Note: the PDK is modified. The flow below ran on ASAP7 with modified .lib files, in which the cells' delays, pin capacitances and power were randomly rescaled. The results are therefore not those of the original ASAP7. The other PDK files (.lef, .gds, wire RC) are unchanged.

--- src/rtl/hba_pkg.sv ---
// Shared HBA bus definitions: widths, address field bounds, slave FSM states.
package hba_pkg;

  localparam int unsigned HBA_ABUS_W     = 12;
  localparam int unsigned HBA_DBUS_W     = 8;

  localparam int unsigned HBA_PERIPH_MSB = 11;
  localparam int unsigned HBA_PERIPH_LSB = 8;
  localparam int unsigned HBA_PERIPH_W   = HBA_PERIPH_MSB - HBA_PERIPH_LSB + 1;
  localparam int unsigned HBA_REG_MSB    = 7;
  localparam int unsigned HBA_REG_LSB    = 0;
  localparam int unsigned HBA_REG_W      = HBA_REG_MSB - HBA_REG_LSB + 1;

  typedef enum logic [1:0] {
    ST_IDLE = 2'd0,
    ST_ACK  = 2'd1,
    ST_HOLD = 2'd2
  } hba_state_e;

  // Bit offset of register i inside a flattened register vector
  function automatic int unsigned reg_slice(input int unsigned i);
    return i * HBA_DBUS_W;
  endfunction

endpackage

--- src/rtl/hba_reg_bank.sv ---
// HBA bus slave exposing a bank of 8-bit registers; one ack per transfer,
// registered read data that is zero outside the ack cycle of a read.
module hba_reg_bank
  import hba_pkg::*;
#(
  parameter logic [HBA_PERIPH_W-1:0] PERIPH_ADDR = 4'd0,
  parameter int unsigned             NUM_REGS    = 4,
  parameter logic [15:0]             REG_WR_MASK = 16'h000F
) (
  input  logic                           hba_clk,
  input  logic                           hba_resetn,
  input  logic [HBA_ABUS_W-1:0]          hba_abus,
  input  logic                           hba_rnw,
  input  logic [HBA_DBUS_W-1:0]          hba_dbus,
  output logic                           slv_xferack,
  output logic [HBA_DBUS_W-1:0]          slv_dbus,
  output logic [HBA_DBUS_W*NUM_REGS-1:0] slv_reg_out,
  input  logic [HBA_DBUS_W*NUM_REGS-1:0] slv_reg_in,
  output logic [NUM_REGS-1:0]            slv_wr_strobe
);

  localparam int unsigned IDX_W  = (NUM_REGS > 1) ? $clog2(NUM_REGS) : 1;
  localparam int unsigned BANK_W = HBA_DBUS_W * NUM_REGS;

  hba_state_e              state_q, state_d;
  logic                    xferack_q, xferack_d;
  logic [HBA_DBUS_W-1:0]   dbus_q, dbus_d;
  logic [NUM_REGS-1:0]     strobe_q, strobe_d;
  logic [BANK_W-1:0]       bank_q, bank_d;

  logic                    sel_c;
  logic [HBA_REG_W-1:0]    idx_c;
  logic [HBA_DBUS_W-1:0]   rd_data_c;

  // Address decode: our peripheral field and a non-idle bus
  always_comb begin
    sel_c = (hba_abus[HBA_PERIPH_MSB:HBA_PERIPH_LSB] == PERIPH_ADDR) &&
            (hba_abus != '0);
    idx_c = hba_abus[HBA_REG_MSB:HBA_REG_LSB];
  end

  // Read mux: bank for writable slots, live input for read-only, 0 if out of range
  always_comb begin
    rd_data_c = '0;
    for (int unsigned i = 0; i < NUM_REGS; i++) begin
      if (idx_c == HBA_REG_W'(i)) begin
        if (REG_WR_MASK[4'(i)]) begin
          rd_data_c = bank_q[reg_slice(i) +: HBA_DBUS_W];
        end else begin
          rd_data_c = slv_reg_in[reg_slice(i) +: HBA_DBUS_W];
        end
      end
    end
  end

  // Transfer FSM: capture/perform the access on entry to ACK, then wait for release
  always_comb begin
    state_d   = state_q;
    xferack_d = 1'b0;
    dbus_d    = '0;
    strobe_d  = '0;
    bank_d    = bank_q;
    case (state_q)
      ST_IDLE: begin
        if (sel_c) begin
          state_d   = ST_ACK;
          xferack_d = 1'b1;
          if (hba_rnw) begin
            dbus_d = rd_data_c;
          end else begin
            for (int unsigned i = 0; i < NUM_REGS; i++) begin
              if ((idx_c == HBA_REG_W'(i)) && REG_WR_MASK[4'(i)]) begin
                bank_d[reg_slice(i) +: HBA_DBUS_W] = hba_dbus;
                strobe_d[IDX_W'(i)]                = 1'b1;
              end
            end
          end
        end
      end
      ST_ACK: begin
        state_d = ST_HOLD;
      end
      ST_HOLD: begin
        if (!sel_c) begin
          state_d = ST_IDLE;
        end
      end
      default: begin
        state_d = ST_IDLE;
      end
    endcase
  end

  // State and output registers
  always_ff @(posedge hba_clk or negedge hba_resetn) begin
    if (!hba_resetn) begin
      state_q   <= ST_IDLE;
      xferack_q <= 1'b0;
      dbus_q    <= '0;
      strobe_q  <= '0;
      bank_q    <= '0;
    end else begin
      state_q   <= state_d;
      xferack_q <= xferack_d;
      dbus_q    <= dbus_d;
      strobe_q  <= strobe_d;
      bank_q    <= bank_d;
    end
  end

  // Register outputs; read-only slots read back as zero
  always_comb begin
    slv_reg_out = '0;
    for (int unsigned i = 0; i < NUM_REGS; i++) begin
      if (REG_WR_MASK[4'(i)]) begin
        slv_reg_out[reg_slice(i) +: HBA_DBUS_W] = bank_q[reg_slice(i) +: HBA_DBUS_W];
      end
    end
  end

  always_comb begin
    slv_xferack   = xferack_q;
    slv_dbus      = dbus_q;
    slv_wr_strobe = strobe_q;
  end

endmodule

--- config.mk ---
export PLATFORM = asap7
export DESIGN_NAME = hba_reg_bank
export DESIGN_NICKNAME = d
export VERILOG_FILES = /design/src/rtl/hba_pkg.sv /design/src/rtl/hba_reg_bank.sv
export SDC_FILE = /design/constraint.sdc
export NUM_CORES = 1
export LEC_CHECK = 0
export BC_NLDM_LIB_FILES = /design/modified/asap7sc7p5t_AO_RVT_FF_nldm_211120.lib /design/modified/asap7sc7p5t_INVBUF_RVT_FF_nldm_220122.lib /design/modified/asap7sc7p5t_OA_RVT_FF_nldm_211120.lib /design/modified/asap7sc7p5t_SIMPLE_RVT_FF_nldm_211120.lib /design/modified/asap7sc7p5t_SEQ_RVT_FF_nldm_220123.lib
export BUFFER_PORTS_ARGS = -buffer_cell BUFx2_ASAP7_75t_R
export CAP_MARGIN = 20
export CORE_ASPECT_RATIO = 1.1
export CORE_MARGIN = 2.5
export CORE_UTILIZATION = 48
export CORNER = BC
export DETAILED_ROUTE_END_ITERATION = 16
export GPL_ROUTABILITY_DRIVEN = 0
export PLACE_DENSITY_LB_ADDON = 0.3
export SYNTH_ARGS = -nofsm -noshare
export SYNTH_HDL_FRONTEND = slang
export SYNTH_SLANG_ARGS = --single-unit
--- constraint.sdc ---
# times in ps, capacitances in fF
create_clock -name hba_clk -period 300 [get_ports hba_clk]
set_input_delay 45 -clock hba_clk [delete_from_list [all_inputs] [get_ports hba_clk]]
set_output_delay 45 -clock hba_clk [all_outputs]
set_load 2 [all_outputs]
--- asap7_excerpts/config.mk ---
# Excerpt of asap7/config.mk
# A value set with ?= is a default, which the design's own settings replace.
export DONT_USE_CELLS          = *x1p*_ASAP7* *xp*_ASAP7*
export DONT_USE_CELLS          += SDF* ICG*
export PLACE_DENSITY ?= 0.60
export MIN_ROUTING_LAYER       ?= M2
export MIN_CLK_ROUTING_LAYER   ?= M4
export MAX_ROUTING_LAYER       ?= M7
--- asap7_excerpts/tech.lef ---
# Excerpt of asap7/lef/asap7_tech_1x_201209.lef
LAYER M2
  TYPE ROUTING ;
  DIRECTION HORIZONTAL ;
  WIDTH 0.018 ;
  PITCH 0.045 0.036 ;
END M2
LAYER M3
  TYPE ROUTING ;
  DIRECTION VERTICAL ;
  PITCH 0.036 ;
  WIDTH 0.018 ;
END M3
LAYER M4
  TYPE ROUTING ;
  DIRECTION HORIZONTAL ;
  PITCH 0.048 ;
  WIDTH 0.024 ;
END M4
LAYER M5
  TYPE ROUTING ;
  DIRECTION VERTICAL ;
  PITCH 0.048 ;
  WIDTH 0.024 ;
END M5
LAYER M6
  TYPE ROUTING ;
  DIRECTION HORIZONTAL ;
  PITCH 0.064 ;
  WIDTH 0.032 ;
END M6
LAYER M7
  TYPE ROUTING ;
  DIRECTION VERTICAL ;
  PITCH 0.064 ;
  WIDTH 0.032 ;
  TYPE ROUTING ;
  DIRECTION VERTICAL ;
END M7
# Excerpt of asap7/lef/asap7sc7p5t_28_R_1x_220121a.lef
SITE asap7sc7p5t
  CLASS CORE ;
  SIZE 0.054 BY 0.270 ;
END asap7sc7p5t
--- asap7_excerpts/setRC.tcl ---
# Excerpt of asap7/setRC.tcl
# Resistance in kohm and capacitance in fF, per um of wire. Final timing uses extracted values instead.
set_layer_rc -layer M2 -resistance 4.62311E-02 -capacitance 1.84542E-01
set_layer_rc -layer M3 -resistance 3.63251E-02 -capacitance 1.53955E-01
set_layer_rc -layer M4 -resistance 2.03083E-02 -capacitance 1.89434E-01
set_layer_rc -layer M5 -resistance 1.93005E-02 -capacitance 1.71593E-01
set_layer_rc -layer M6 -resistance 1.18619E-02 -capacitance 1.76146E-01
set_layer_rc -layer M7 -resistance 1.25311E-02 -capacitance 1.47030E-01
set_wire_rc -signal -resistance 3.23151E-02 -capacitance 1.73323E-01
set_wire_rc -clock -resistance 5.13971E-02 -capacitance 1.44549E-01
--- asap7_excerpts/modified/cells.lib ---
/* modified .lib (not the original values) */
/* Excerpt of the modified library that the flow read. Cells: for some kinds of gate, the type with
   the most total area after synthesis of run 1. It also covers part of the worst setup path after
   layout of run 1. Delay tables are given for some arcs of that path, cut to the rows and columns
   near its slews and loads. Where several tables fit an arc's edges, the slowest sets its delay;
   tables that set no delay on this path are left out. The other tables are samples, cut to their
   first index points. All files have the units and conditions of the first. Other cells, attributes
   and tables are omitted. */
/* /design/modified/asap7sc7p5t_AO_RVT_FF_nldm_211120.lib (modified) */
library (asap7sc7p5t_AO_RVT_FF_nldm_211120) {
  delay_model : table_lookup;
  capacitive_load_unit (1,ff);
  leakage_power_unit : "1pW";
  time_unit : "1ps";
  voltage_unit : "1V";
  input_threshold_pct_fall : 50;
  input_threshold_pct_rise : 50;
  nom_voltage : 0.77;
  output_threshold_pct_fall : 50;
  output_threshold_pct_rise : 50;
  slew_lower_threshold_pct_fall : 10;
  slew_lower_threshold_pct_rise : 10;
  slew_upper_threshold_pct_fall : 90;
  slew_upper_threshold_pct_rise : 90;
  lu_table_template (delay_template_7x7_x1) {
    variable_1 : input_net_transition;
    variable_2 : total_output_net_capacitance;
  }
  cell (AO21x1_ASAP7_75t_R) {
    area : 0.08748;
    leakage_power () {
      value : 116.461;
    }
    pin (Y) {
      direction : output;
      function : "(A1 * A2) + (B)";
      timing () {
        related_pin : "A1";
        timing_sense : positive_unate;
        timing_type : combinational;
        cell_rise (delay_template_7x7_x1) {
          index_1 ("5, 10, 20");
          index_2 ("0.72, 1.44");
          values ( \
            "16.8585, 19.9686", \
            "18.0589, 21.174", \
            "20.0464, 23.2185" \
          );
        }
      }
    }
    pin (A1) {
      direction : input;
      capacitance : 0.520807;
      rise_capacitance : 0.520807;
      fall_capacitance : 0.513741;
    }
    pin (A2) {
      direction : input;
      capacitance : 0.532705;
      rise_capacitance : 0.532705;
      fall_capacitance : 0.532561;
    }
    pin (B) {
      direction : input;
      capacitance : 0.532949;
      rise_capacitance : 0.526527;
      fall_capacitance : 0.532949;
    }
  }
}
/* /design/modified/asap7sc7p5t_INVBUF_RVT_FF_nldm_220122.lib (modified) */
library (asap7sc7p5t_INVBUF_RVT_FF_nldm_211120) {
  lu_table_template (delay_template_7x7_x1) {
    variable_1 : input_net_transition;
    variable_2 : total_output_net_capacitance;
  }
  power_lut_template (power_template_7x7_x1) {
    variable_1 : input_transition_time;
    variable_2 : total_output_net_capacitance;
  }
  cell (BUFx2_ASAP7_75t_R) {
    area : 0.0729;
    leakage_power () {
      value : 126.989;
    }
    pin (Y) {
      direction : output;
      function : "A";
    }
    pin (A) {
      direction : input;
      capacitance : 0.496256;
      rise_capacitance : 0.496256;
      fall_capacitance : 0.495967;
    }
  }
  cell (BUFx3_ASAP7_75t_R) {
    area : 0.08748;
    pin (Y) {
      direction : output;
      function : "A";
      timing () {
        related_pin : "A";
        timing_sense : positive_unate;
        timing_type : combinational;
        cell_fall (delay_template_7x7_x1) {
          index_1 ("40, 80");
          index_2 ("5.76, 11.52");
          values ( \
            "42.6869, 50.7345", \
            "53.7838, 62.0202" \
          );
        }
      }
    }
    pin (A) {
      direction : input;
      capacitance : 0.596421;
      rise_capacitance : 0.596295;
      fall_capacitance : 0.596421;
    }
  }
  cell (INVx1_ASAP7_75t_R) {
    area : 0.04374;
    leakage_power () {
      value : 89.3684;
    }
    pin (Y) {
      direction : output;
      function : "!A";
      timing () {
        related_pin : "A";
        timing_sense : negative_unate;
        timing_type : combinational;
        cell_rise (delay_template_7x7_x1) {
          index_1 ("5, 10, 20");
          index_2 ("0.72, 1.44");
          values ( \
            "7.77357, 10.7294", \
            "9.98574, 13.2463", \
            "13.1164, 17.4474" \
          );
        }
      }
      internal_power () {
        related_pin : "A";
        rise_power (power_template_7x7_x1) {
          index_1 ("5, 10");
          index_2 ("0.72, 1.44, 2.88");
          values ( \
            "0.193581, 0.199371, 0.204121", \
            "0.186386, 0.18987, 0.193397" \
          );
        }
      }
    }
    pin (A) {
      direction : input;
      capacitance : 0.629019;
      rise_capacitance : 0.628984;
      fall_capacitance : 0.629019;
    }
  }
}
/* /design/modified/asap7sc7p5t_OA_RVT_FF_nldm_211120.lib (modified) */
library (asap7sc7p5t_OA_RVT_FF_nldm_211120) {
  lu_table_template (delay_template_7x7_x1) {
    variable_1 : input_net_transition;
    variable_2 : total_output_net_capacitance;
  }
  power_lut_template (power_template_7x7_x1) {
    variable_1 : input_transition_time;
    variable_2 : total_output_net_capacitance;
  }
  cell (OA21x2_ASAP7_75t_R) {
    area : 0.10206;
    leakage_power () {
      value : 162.198;
    }
    pin (Y) {
      direction : output;
      function : "(A1 * B) + (A2 * B)";
      timing () {
        related_pin : "B";
        timing_sense : positive_unate;
        timing_type : combinational;
        when : "(A1 * !A2)";
        cell_rise (delay_template_7x7_x1) {
          index_1 ("20, 40");
          index_2 ("1.44, 2.88");
          values ( \
            "28.776, 32.6455", \
            "33.0038, 36.9742" \
          );
        }
      }
      internal_power () {
        related_pin : "B";
        when : "(!A1 * A2)";
        rise_power (power_template_7x7_x1) {
          index_1 ("5, 10, 20");
          index_2 ("1.44, 2.88, 5.76");
          values ( \
            "0.367026, 0.384011, 0.402938", \
            "0.357053, 0.372911, 0.392844", \
            "0.349013, 0.360361, 0.367351" \
          );
        }
      }
    }
    pin (A1) {
      direction : input;
      capacitance : 0.593623;
      rise_capacitance : 0.585715;
      fall_capacitance : 0.593623;
    }
    pin (A2) {
      direction : input;
      capacitance : 0.62255;
      rise_capacitance : 0.62255;
      fall_capacitance : 0.622484;
    }
    pin (B) {
      direction : input;
      capacitance : 0.610868;
      rise_capacitance : 0.610868;
      fall_capacitance : 0.604082;
    }
  }
}
/* /design/modified/asap7sc7p5t_SIMPLE_RVT_FF_nldm_211120.lib (modified) */
library (asap7sc7p5t_SIMPLE_RVT_FF_nldm_250407) {
  lu_table_template (delay_template_7x7) {
    variable_1 : input_net_transition;
    variable_2 : total_output_net_capacitance;
  }
  cell (AND3x1_ASAP7_75t_R) {
    area : 0.08748;
    cell_leakage_power : 86.4063;
    leakage_power () {
      value : 86.4063;
    }
    pin (Y) {
      direction : output;
      function : "(A * B * C)";
      timing () {
        related_pin : "A";
        timing_sense : positive_unate;
        timing_type : combinational;
        cell_rise (delay_template_7x7) {
          index_1 ("5, 10");
          index_2 ("0.72, 1.44, 2.88");
          values ( \
            "18.2792, 21.2501, 26.3229", \
            "19.7365, 22.6908, 27.7558" \
          );
        }
      }
    }
    pin (A) {
      direction : input;
      capacitance : 0.581457;
      rise_capacitance : 0.580656;
      fall_capacitance : 0.581457;
    }
    pin (B) {
      direction : input;
      capacitance : 0.545078;
      rise_capacitance : 0.545078;
      fall_capacitance : 0.535136;
    }
    pin (C) {
      direction : input;
      capacitance : 0.574421;
      rise_capacitance : 0.574421;
      fall_capacitance : 0.563795;
    }
  }
  cell (NAND2x1_ASAP7_75t_R) {
    area : 0.08748;
    cell_leakage_power : 127.06;
    leakage_power () {
      value : 127.06;
    }
    pin (Y) {
      direction : output;
      function : "(!A) + (!B)";
      timing () {
        related_pin : "A";
        timing_sense : negative_unate;
        timing_type : combinational;
        cell_fall (delay_template_7x7) {
          index_1 ("20, 40, 80");
          index_2 ("0.72, 1.44, 2.88");
          values ( \
            "9.53918, 11.9403, 16.1835", \
            "11.1803, 14.2391, 19.3529", \
            "12.4413, 16.5829, 23.357" \
          );
        }
      }
    }
    pin (A) {
      direction : input;
      capacitance : 1.12214;
      rise_capacitance : 1.12214;
      fall_capacitance : 1.08712;
    }
    pin (B) {
      direction : input;
      capacitance : 1.12377;
      rise_capacitance : 1.1221;
      fall_capacitance : 1.12377;
    }
  }
  cell (NOR2x1_ASAP7_75t_R) {
    area : 0.08748;
    cell_leakage_power : 62.3871;
    leakage_power () {
      value : 62.3871;
    }
    pin (Y) {
      direction : output;
      function : "(!A * !B)";
      timing () {
        related_pin : "A";
        timing_sense : negative_unate;
        timing_type : combinational;
        cell_rise (delay_template_7x7) {
          index_1 ("5, 10, 20");
          index_2 ("0.72, 1.44");
          values ( \
            "8.9924, 11.496", \
            "10.6076, 13.1912", \
            "12.6886, 15.7689" \
          );
        }
      }
    }
    pin (A) {
      direction : input;
      capacitance : 0.947813;
      rise_capacitance : 0.915893;
      fall_capacitance : 0.947813;
    }
    pin (B) {
      direction : input;
      capacitance : 0.960645;
      rise_capacitance : 0.960645;
      fall_capacitance : 0.95894;
    }
  }
  cell (OR3x1_ASAP7_75t_R) {
    area : 0.08748;
    cell_leakage_power : 149.254;
    leakage_power () {
      value : 149.254;
    }
    pin (Y) {
      direction : output;
      function : "(A) + (B) + (C)";
    }
    pin (A) {
      direction : input;
      capacitance : 0.568715;
      rise_capacitance : 0.568715;
      fall_capacitance : 0.567646;
    }
    pin (B) {
      direction : input;
      capacitance : 0.533473;
      rise_capacitance : 0.52327;
      fall_capacitance : 0.533473;
    }
    pin (C) {
      direction : input;
      capacitance : 0.562253;
      rise_capacitance : 0.550852;
      fall_capacitance : 0.562253;
    }
  }
  cell (OR5x1_ASAP7_75t_R) {
    area : 0.11664;
    pin (Y) {
      direction : output;
      function : "(A) + (B) + (C) + (D) + (E)";
      timing () {
        related_pin : "E";
        timing_sense : positive_unate;
        timing_type : combinational;
        cell_fall (delay_template_7x7) {
          index_1 ("10, 20");
          index_2 ("2.88, 5.76");
          values ( \
            "51.6555, 62.4435", \
            "53.4966, 64.2685" \
          );
        }
      }
    }
    pin (A) {
      direction : input;
      capacitance : 0.493586;
      rise_capacitance : 0.493586;
      fall_capacitance : 0.491929;
    }
    pin (B) {
      direction : input;
      capacitance : 0.454556;
      rise_capacitance : 0.444643;
      fall_capacitance : 0.454556;
    }
    pin (C) {
      direction : input;
      capacitance : 0.452812;
      rise_capacitance : 0.442418;
      fall_capacitance : 0.452812;
    }
    pin (D) {
      direction : input;
      capacitance : 0.453166;
      rise_capacitance : 0.441964;
      fall_capacitance : 0.453166;
    }
    pin (E) {
      direction : input;
      capacitance : 0.488635;
      rise_capacitance : 0.47672;
      fall_capacitance : 0.488635;
    }
  }
  cell (TIEHIx1_ASAP7_75t_R) {
    area : 0.04374;
    cell_leakage_power : 1.16754;
    leakage_power () {
      value : 1.16754;
    }
    pin (H) {
      direction : output;
      function : "1";
    }
  }
}
/* /design/modified/asap7sc7p5t_SEQ_RVT_FF_nldm_220123.lib (modified) */
library (asap7sc7p5t_SEQ_RVT_FF_nldm_220123) {
  lu_table_template (delay_template_7x7) {
    variable_1 : input_net_transition;
    variable_2 : total_output_net_capacitance;
  }
  power_lut_template (passive_power_template_7x1) {
    variable_1 : input_transition_time;
  }
  cell (DFFASRHQNx1_ASAP7_75t_R) {
    area : 0.37908;
    leakage_power () {
      value : 486.211;
    }
    pin (QN) {
      direction : output;
      function : "IQN";
      timing () {
        related_pin : "CLK";
        timing_sense : non_unate;
        timing_type : rising_edge;
        cell_rise (delay_template_7x7) {
          index_1 ("20, 40");
          index_2 ("1.44, 2.88");
          values ( \
            "73.3231, 82.8874", \
            "79.7629, 89.3298" \
          );
        }
      }
    }
    pin (CLK) {
      direction : input;
      capacitance : 0.452837;
      rise_capacitance : 0.452837;
      fall_capacitance : 0.452662;
      internal_power () {
        when : "(!D * !RESETN * !SETN * !QN)";
        rise_power (passive_power_template_7x1) {
          index_1 ("5, 10");
          values ( \
            "0.56865, 0.560422" \
          );
        }
      }
    }
    pin (D) {
      direction : input;
      capacitance : 0.561086;
      rise_capacitance : 0.561086;
      fall_capacitance : 0.55846;
    }
    pin (RESETN) {
      direction : input;
      capacitance : 0.722618;
      rise_capacitance : 0.722618;
      fall_capacitance : 0.720273;
    }
    pin (SETN) {
      direction : input;
      capacitance : 1.04801;
      rise_capacitance : 1.0459;
      fall_capacitance : 1.04801;
    }
    ff (IQN,IQNN) {
      clear : "!SETN";
      clocked_on : "CLK";
      next_state : "!D";
      preset : "!RESETN";
    }
  }
}
Results with the modified .lib:
# The excerpt's cells in the synthesized netlist of run 1
[synth_cell_usage]
columns = ["cell", "n", "total_area_um2"]
rows = [
  ["DFFASRHQNx1", 38, 14.405],
  ["OA21x2", 32, 3.266],
  ["INVx1", 43, 1.881],
  ["NAND2x1", 18, 1.575],
  ["BUFx2", 15, 1.094],
  ["AND3x1", 8, 0.700],
  ["OR3x1", 4, 0.350],
  ["OR5x1", 3, 0.350],
  ["BUFx3", 2, 0.175],
  ["NOR2x1", 2, 0.175],
  ["AO21x1", 1, 0.087],
  ["TIEHIx1", 1, 0.044],
  ["other types (9)", 37, 4.316],
  ["all cells", 204, 28.416],
]

# Worst setup path after layout of run 1, arc by arc
# Extracted parasitics: loads include the wires, and delays are computed at the effective capacitance, not at the whole load.
[layout_launch]
kind = "reg-to-reg"
launch_clk_at_ps = 62.4
[layout_arcs]
columns = ["cell", "pins", "edge_in_out", "wire_delay_in_ps", "in_slew_ps", "load_fF", "cell_delay_ps", "out_arrival_ps"]
rows = [
  ["DFFASRHQNx1", "CLK to QN", "rise to rise", 0.0, 34.7, 2.00, 81.7, 144.1],
  ["NAND2x1", "A to Y", "rise to fall", 0.2, 36.4, 1.41, 13.7, 158.0],
  ["OR5x1", "E to Y", "fall to fall", 0.1, 19.0, 5.06, 61.0, 219.1],
  ["BUFx3", "A to Y", "fall to fall", 0.7, 44.5, 8.48, 47.4, 267.3],
  ["OAI21x1", "A1 to Y", "fall to rise", 0.7, 31.2, 0.77, 20.9, 288.9],
  ["OA21x2", "B to Y", "rise to rise", 0.1, 31.7, 0.65, 29.1, 318.0],
]
[layout_capture]
t_arrival_ps = 318.1
required_time_ps = 342.3
path_slack_ps = 24.2

Results with the modified .lib:
==> reports/results.tsv, run 1 <==
metric	value	unit
status	finished, final reports clean	
rr_worst_depth	5	
cp_max_fo	6	
gr-total-overflow	0	
clock-root-buffer	BUFx2	
ys_seq_area_frac	0.507	
final_cells	368	
finalClockSkew	4.37	ps
layout_min_cycle_time	276	ps
cap_violations	0	
synth_fa_ha_area_frac	0	
busiest_layer	M3	
endpoint_kind	flop	
endpoint	slv_reg_out[12]	
io_pins	100	
track_usage	0.0493	
grt_pass1_wl	981	um
cts_tree	done	
start_kind	flop	
dp_hpwl	522	um
worstHoldPathType	primary input to flop	
slew_headroom	0.414	
rr_startpoint	state_q[1]	
synth_cells	204	
synth_comb_area_leader	compound AO/OA/AOI/OAI gates	
fillers	344	
clk_pin_slew	35	ps
core-area	57.1	um2
syn_area_per_cell	0.139	um2
placedCellCount	353	
setup_viol	0	
synth-simple-area-share	0.135	
rsz0062_at_grt	no	
use_m3	0.0993	
clk_path_buf_depth	2	
grt_pass1_vias	1837	
yosysWarnings	1	
vias	2099	
crit_type	flop to flop	
final_common_cell	BUFx2	
htreeDepth	2	
routedWlPerCell	1.76	um
drc_errors	0	
reg2reg_to	slv_reg_out[12]	
finalHoldViolCount	0	
die_x	12.3	um
p_total	0.369	mW
syn_area	28.4	um2
drt_iter0_drc	33	
rows	29	
synth_compound_area_frac	0.221	
cts_buffers	5	
final_nets	366	
crit_start	state_q[1]	
drive_above_1_share	0.400	
crit_required	342	ps
synth.distinct_cells	21	
crit_arrival	318	ps
insertion_delay	62	ps
post-route-period-util	0.919	
seq_area	14.4	um2
m2_usage	0.0903	
slew_violations	0	
synth_flop_cell	DFFASRHQNx1	
via_per_inst	5.70	
initial_utilization	0.498	
port_buffers	58	
async_reset_ff_frac	1.00	
postCtsSetupBuffers	0	
powerDensity	10200	nW/um2
drt_wl_total	649	um
multi_input_area	10.1	um2
insertedDiodeCount	0	
tightest_slew	188	ps
cts_sinks	38	
firstDrtPassIters	4	
ys_ff_latch	38	
grt_max_degree	39	
fin_util	0.637	
ant_nets	0	
synthXorXnorAreaFrac	0	
ff2ff_setup_slack	24	ps
fin_setup_tns	0	ps
vdd_drop_max	1.86	mV
final_cell_mix	BUFx2, INVx1, DFFASRHQNx1, TIEHIx1, OA21x2	
area_growth	27.9	%
power.leakage	38.1	nW
grt_util_m4	0.0294	
die_y	13.1	um
fmax	3630	MHz
dieArea	161	um2
layer usage:
| metal | routed length [um] | part of all wire | up-vias |
|---|---|---|---|
| M6 | 0 | 0 | 0 |
| M4 | 87 | 0.13 | 37 |
| M7 | 0 | 0 | - |
| M5 | 45 | 0.069 | 0 |
| M1 | - | - | 807 |
| M2 | 218 | 0.34 | 1131 |
| M3 | 298 | 0.46 | 124 |
cells by family after synthesis:
group,Yosys count
simple gates,42
compound gates,58
flops,38
other cells,2
buf+inv,64
power breakdown:
part,internal (mW),switching (mW),total (mW)
registers,0.242,0.000703,0.243
clock network,0.0327,0.0521,0.0848
logic,0.0189,0.0225,0.0415
total,0.294,0.0754,0.369
flip-flops by register name (all words and copies together), names as in the netlist:
name,count
state_q,2
slv_reg_out,24
slv_dbus,8
slv_wr_strobe,3
slv_xferack,1
per-stage QoR:
step | hold WS, ps | setup slack (ps) | area [um2]
after floorplan | 17.3 | 29.7 | 30.4
after global placement | 75.5 | 17.8 | 35.2
after detailed placement | 75.7 | 14.7 | 35.2
after CTS | 0.364 | 26.0 | 35.7
after global routing | 0.322 | 19.1 | 36.3
final | 5.47 | 24.2 | 36.3
area by class of cell:
cell class,instances,area share
Sequential cell,38,0.396
Multi-Input combinational cell,100,0.278
Inverter,43,0.0517
Clock buffer,6,0.0132
Timing Repair Buffer,76,0.158
Tie cell,47,0.0566
Tap cell,58,0.0465
Yosys cell counts (all sizes together), types with 3 or more instances:
cell | instances | area [um2]
DFFASRHQN | 38 | 14.4
OA211 | 8 | 0.933
OR3 | 4 | 0.350
AND4 | 3 | 0.306
OR5 | 3 | 0.350
OAI21 | 17 | 1.98
NAND2 | 18 | 1.57
OA21 | 32 | 3.27
INV | 43 | 1.88
BUF | 21 | 1.94
AND3 | 8 | 0.700
timing repair:
action                                  4_1_cts  5_1_grt
gates resized for setup                       0        0
endpoints found under the setup margin        0        0
hold buffers                                  0        9
hold endpoints to repair                      0       35
worst max-delay path, cell delays in order (launching register included):
cell         delay (ps)
DFFASRHQNx1          82
NAND2x1              14
OR5x1                61
BUFx3                47
OAI21x1              21
OA21x2               29
worst min-delay path by stage:
stage	cells past startpoint	from	endpoint	slack (ps)
after detailed placement	2	hba_dbus[1]	slv_reg_out[25]	76
after floorplan	0	hba_resetn	slv_dbus[0]	17
final	3	hba_rnw	slv_wr_strobe[3]	5
after CTS	1	hba_resetn	slv_xferack	0.4
after global routing	3	hba_rnw	slv_wr_strobe[3]	0.3
after global placement	2	hba_dbus[7]	slv_reg_out[15]	75
(Power assumes the default switching activity.)
==> inputs of run 2 (changes only) <==
PLACE_DENSITY = 0.81   (was unset)
PLACE_DENSITY_LB_ADDON = unset   (was 0.3)
Results with the modified .lib:
==> run 2 against run 1 <==
Against the previous run: critical path depth stayed put; fmax down 4.4%; register-to-register slack worse by 13 ps; global-route usage grew 0.083 points; hold slack better by 7.4 ps; non-clock buffer count rose by 1; core utilization increased by 1.7 points; largest cell class unchanged; largest power group unchanged; highest routed layer unchanged.
==> reports/results.tsv, run 2 (synthesized netlist as in run 1, its figures left out) <==
metric	value	unit	change
status	finished, final reports clean		
gr-total-overflow	0		unchanged
final_nets	367		+0.27%
grt_max_degree	39		unchanged
setup_viol	0		unchanged
crit_arrival	332	ps	+14 ps
wl_m4	75	um	-14%
max_stage_delay	84	ps	+2 ps
wl_m3	319	um	+7.0%
slew_violations	0		unchanged
vdd_drop_max	4.32	mV	+130%
port_buffers	58		unchanged
insertion_delay	65	ps	+3 ps
cts_tree	done		
crit_required	344	ps	about the same
layout_min_cycle_time	289	ps	+12.8 ps
rsz0062_at_grt	no		
slowest_stage	DFFASRHQNx1		
cap_violations	0		unchanged
cts_buffers	5		unchanged
power.leakage	39.7	nW	+4.2%
start_kind	flop		
final_common_cell	BUFx2		
insertedDiodeCount	0		unchanged
firstDrtPassIters	4		unchanged
drive_above_1_share	0.406		+0.00575
ant_nets	0		unchanged
finalClockSkew	5.54	ps	+1.17 ps
vias	2031		-3.2%
endpoint_kind	flop		
powerDensity	12600	nW/um2	+24%
crit_type	flop to flop		
top_layer_used	M5		
path_delay_family	simple AND/OR/NAND/NOR gates		
clk_pin_slew	43	ps	+8 ps
cts_resized	0		unchanged
rr_startpoint	state_q[0]		
drt_wl_total	647	um	-0.31%
grt_pass1_vias	1911		+4.0%
slew_headroom	0.466		+0.0526
rows	29		unchanged
fin_setup_tns	0	ps	unchanged
m2_length	209	um	-4.1%
tightest_slew	171	ps	-16.8 ps
finalHoldViolCount	0		unchanged
placedCellCount	353		unchanged
via_per_inst	5.47		-4.0%
post-route-period-util	0.962		+0.0426
cts_sinks	38		unchanged
worstHoldPathType	primary input to async pin		
clock-root-buffer	BUFx2		
initial_utilization	0.498		unchanged
cp_max_fo	8		+2
dp_hpwl	527	um	+0.90%
routedWlPerCell	1.74	um	-1.1%
crit_buf_inv	1		unchanged
grt_pass1_wl	1010	um	+2.8%
clk_path_buf_depth	2		unchanged
final_cell_mix	BUFx2, INVx1, DFFASRHQNx1, TIEHIx1, OA21x2		
die_x	12.3	um	unchanged
cp_cell_sequence	NAND2x1, OR5x1, BUFx6f, OAI21x1, OA21x2		
largest_reg_flops	24		unchanged
htreeDepth	2		unchanged
area_growth	31.3	%	
dieArea	161	um2	unchanged
die_y	13.1	um	unchanged
crit_start	state_q[0]		
final_cells	371		+0.82%
io_pins	100		unchanged
fmax	3470	MHz	-4.4%
drc_errors	0		unchanged
core-area	57.1	um2	unchanged
drt_iter0_drc	48		+45%
track_usage	0.0501		+0.000826
run 2: final cells by class:
type / instances / area [um2]
clock buffer: 7 / 1.24
multi-input combinational: 100 / 10.1
inverter: 43 / 1.88
sequential: 38 / 14.4
tie: 47 / 2.06
clock inverter: 1 / 0.0729
timing repair buffer: 77 / 5.86
tap: 58 / 1.69
fill: 328 / 19.8
run 2: metal layers:
layer,track usage,vias up
M1,-,811
M2,0.0945,1062
M3,0.103,115
M4,0.0242,43
M5,0.0233,0
M6,0,0
M7,0,-
run 2: path summary, 6_finish.rpt:
| kind | to | slack [ps] | depth (start not counted) |
|---|---|---|---|
| hold reg to reg | slv_reg_out[20] | 81 | 2 |
| hold / removal | slv_reg_out[13] | 13 | 2 |
| setup / recovery | slv_reg_out[11] | 11 | 5 |
| max in group asynchronous | slv_wr_strobe[2] | 247 | 2 |
| min in group hba_clk | slv_wr_strobe[3] | 15 | 4 |
| setup reg to reg | slv_reg_out[11] | 11 | 5 |
run 2: through the flow:
stage | worst slack [ps] | power [mW] | utilization | hold slack [ps] | area (um2)
after floorplan | 29.7 | 0.277 | - | 17.3 | 30.4
after global placement | 6.07 | 0.289 | 0.618 | 75.4 | 35.3
after detailed placement | 4.63 | 0.289 | 0.618 | 75.6 | 35.3
after CTS | 10.8 | 0.472 | 0.654 | 12.8 | 37.3
after global routing | 0.898 | 0.482 | 0.654 | 12.6 | 37.3
final | 11.4 | 0.471 | 0.654 | 12.9 | 37.3
run 2: power breakdown:
part / leakage, nW / total [mW] / internal [mW] / switching (mW)
clock: 1.78 / 0.187 / 0.124 / 0.0629
sequential: 11.5 / 0.243 / 0.242 / 0.000718
combinational: 26.4 / 0.0417 / 0.0193 / 0.0224
total: 39.7 / 0.471 / 0.385 / 0.0860
run 2: what timing repair did:
item,in CTS,in global routing
hold endpoints to repair,63,0
setup buffers,0,0
hold buffers,10,0
==> inputs of run 3 (changes only) <==
ABC_AREA = 1   (was unset)
CORE_UTILIZATION = 51   (was 48)
PLACE_DENSITY = 0.82   (was 0.81)
Results with the modified .lib:
==> run 3 against run 2 <==
Against the previous run: combinational power up 49%; final area rose by 14%; fmax grew 9.0%; critical path type unchanged; critical path depth is the same; worst setup slack improved by 24 ps.
==> reports/results.tsv, run 3 <==
metric	value	unit	change
syn_area_per_cell	0.146	um2	+4.8%
rr_startpoint	state_q[1]		
slew_violations	0		unchanged
area_growth	21.4	%	
syn_area	35.2	um2	+24%
grt_pass1_wl	1140	um	+13%
finalClockSkew	4.48	ps	-1.06 ps
async_reset_ff_frac	1.00		unchanged
final_cell_mix	BUFx2, DFFASRHQNx1, TIEHIx1		
yosysMostFrequentCell	DFFASRHQNx1		
rr_worst_depth	5		unchanged
slew_headroom	0.450		-0.0167
fin_setup_tns	0	ps	unchanged
ys_top_cells_by_count	DFFASRHQNx1, NOR2x1, AOI21x1, NOR3x1, INVx1		
synth_area_leader_cell	DFFASRHQNx1		
tightest_slew	176	ps	+5.33 ps
rows	31		+6.9%
drt_wl_total	702	um	+8.5%
synth.top_cells.by_area	DFFASRHQNx1, NOR3x1, AOI21x1		
cts_buffers	5		unchanged
fmax	3780	MHz	+9.0%
cp_max_fo	24		+16
crit_arrival	327	ps	-5 ps
drive_above_1_share	0.335		-0.0705
rsz0062_at_grt	no		
synth_cells	241		+18%
pwr-share-clk	0.276		-0.120
initial_utilization	0.537		+0.0390
synth.distinct_cells	25		+19%
crit_required	362	ps	+18 ps
track_usage	0.0501		about the same
start_kind	flop		
vdd_drop_max	2.00	mV	-54%
core-area	65.5	um2	+15%
ys_seq_area_frac	0.409		-0.0975
die_y	13.7	um	+4.9%
layout_min_cycle_time	265	ps	-23.8 ps
slowest_stage	DFFASRHQNx1		
yosysWarnings	1		unchanged
cts_tree	done		
finalHoldViolCount	0		unchanged
die_x	12.9	um	+4.7%
pre_cts_ws	35.1	ps	+30.5 ps
swShare	0.280		+0.0972
comb_power_share	0.178		+0.090
ff2ff_setup_slack	35	ps	+24 ps
io_pins	100		unchanged
drt_iter0_drc	75		+56%
crit_type	flop to flop		
dp_hpwl	595	um	+13%
grt_max_degree	39		unchanged
drc_errors	0		unchanged
synth_flop_cell	DFFASRHQNx1		
via_per_inst	5.52		+0.87%
insertion_delay	65	ps	about the same
p_total	0.349	mW	-26%
final_nets	400		+9.0%
largest_reg_flops	24		unchanged
seq_power_share	0.546		+0.030
clock-root-buffer	BUFx2		
dieArea	177	um2	+9.9%
internal-power	0.251	mW	-35%
endpoint_kind	flop		
setup_viol	0		unchanged
cp_cell_sequence	AND2x2, INVx1, NOR3x2, AOI21x1, NOR2x2		
reg2reg_to	slv_reg_out[31]		
clk_pin_slew	40	ps	-3 ps
clk_path_buf_depth	2		unchanged
max_stage_delay	79	ps	-5 ps
worstHoldPathType	primary input to async pin		
gr-total-overflow	0		unchanged
power.leakage	33.4	nW	-16%
grt_pass1_vias	2246		+18%
ant_nets	0		unchanged
cap_violations	0		unchanged
post-route-period-util	0.882		-0.0794
powerDensity	8170	nW/um2	-35%
insertedDiodeCount	0		unchanged
status	finished, final reports clean		
yosysTopAreaCellShare	0.409		-0.0975
htreeDepth	2		unchanged
port_buffers	58		unchanged
routedWlPerCell	1.72	um	-1.3%
layout_setup_ws	35.3	ps	+23.8 ps
ys_ff_latch	38		unchanged
p_switching	0.0976	mW	+13%
firstDrtPassIters	2		-2
cts_sinks	38		unchanged
vias	2253		+11%
final_common_cell	BUFx2		
## run 3: cell count changes after synthesis, sizes merged, moves of 3 or more
cell,change
NOR2,+32
OA21,-32
AOI21,+25
NOR3,+25
AND2,+8
AOI211,+8
OA211,-8
OAI21,-8
NAND2,-5
AND3,+4
AND4,-3
OR3,-3
OR5,-3
## run 3: kinds of logic (layout without fill, tap and decap cells)
family                 after synthesis  count (layout)  synth area share
AO/OA/AOI/OAI                       43              43             0.155
buffers and inverters               64             124             0.128
flip-flops                          38              38             0.409
other                                2              47           0.00249
AND/OR/NAND/NOR                     94              94             0.305
## run 3: area by class of cell
cell class	count	area [um2]
Clock buffer	7	0.554
Tie cell	47	2.06
Timing Repair Buffer	73	5.47
Sequential cell	38	14.4
Fill cell	366	22.8
Tap cell	62	1.81
Clock inverter	1	0.0583
Multi-Input combinational cell	137	16.2
Inverter	43	2.19
## run 3: worst max-delay path by stage
stage / startpoint / end / slack, ps / cells past startpoint
CTS: state_q[1] / slv_reg_out[23] / 38 / 5
finish: state_q[1] / slv_reg_out[31] / 35 / 5
global placement: hba_abus[2] / slv_reg_out[30] / 37 / 7
floorplan: state_q[1] / slv_reg_out[30] / 66 / 6
global route: state_q[1] / slv_reg_out[23] / 30 / 5
detailed placement: hba_abus[2] / slv_reg_out[31] / 35 / 7
## run 3: what timing repair did
item                                    in CTS  in global routing
setup buffers                                0                  0
endpoints found under the setup margin       0                  0
endpoints found under the hold margin       39                  0
hold buffers                                 9                  0
resized for setup                            0                  0
## run 3: metal layers
| metal | routed length (um) | up-vias | GRT usage |
|---|---|---|---|
| M4 | 92 | 48 | 0.0258 |
| M6 | 0 | 0 | 0 |
| M1 | - | 905 | - |
| M3 | 319 | 135 | 0.0951 |
| M5 | 56 | 0 | 0.0281 |
| M2 | 234 | 1165 | 0.0974 |
| M7 | 0 | - | 0 |
## run 3: power by group through the flow
stage / registers [mW] / logic [mW] / clock network [mW]
3_5_place_dp: 0.197 / 0.0593 / 0
4_1_cts: 0.191 / 0.0619 / 0.0965
3_3_place_gp: 0.197 / 0.0585 / 0
6_report: 0.191 / 0.0620 / 0.0963
2_1_floorplan: 0.196 / 0.0462 / 0
5_1_grt: 0.191 / 0.0654 / 0.104
## run 3: worst max-delay path, delay by kind of cell (launching register included)
family / cells / cell delay [ps]
buffers and inverters: 1 / 29
AO/OA/AOI/OAI: 1 / 35
flip-flops: 1 / 79
AND/OR/NAND/NOR: 3 / 113
## run 3: metrics by stage
step | cells | cell area [um2] | hold WS, ps | util
detailed placement | 391 | 41.5 | 77.1 | 0.632
global placement | 391 | 41.5 | 76.2 | 0.632
floorplan | 286 | 37.1 | 17.3 | -
CTS | 408 | 42.7 | 15.0 | 0.652
global route | 408 | 42.7 | 11.0 | 0.652
finish | 408 | 42.7 | 11.6 | 0.652
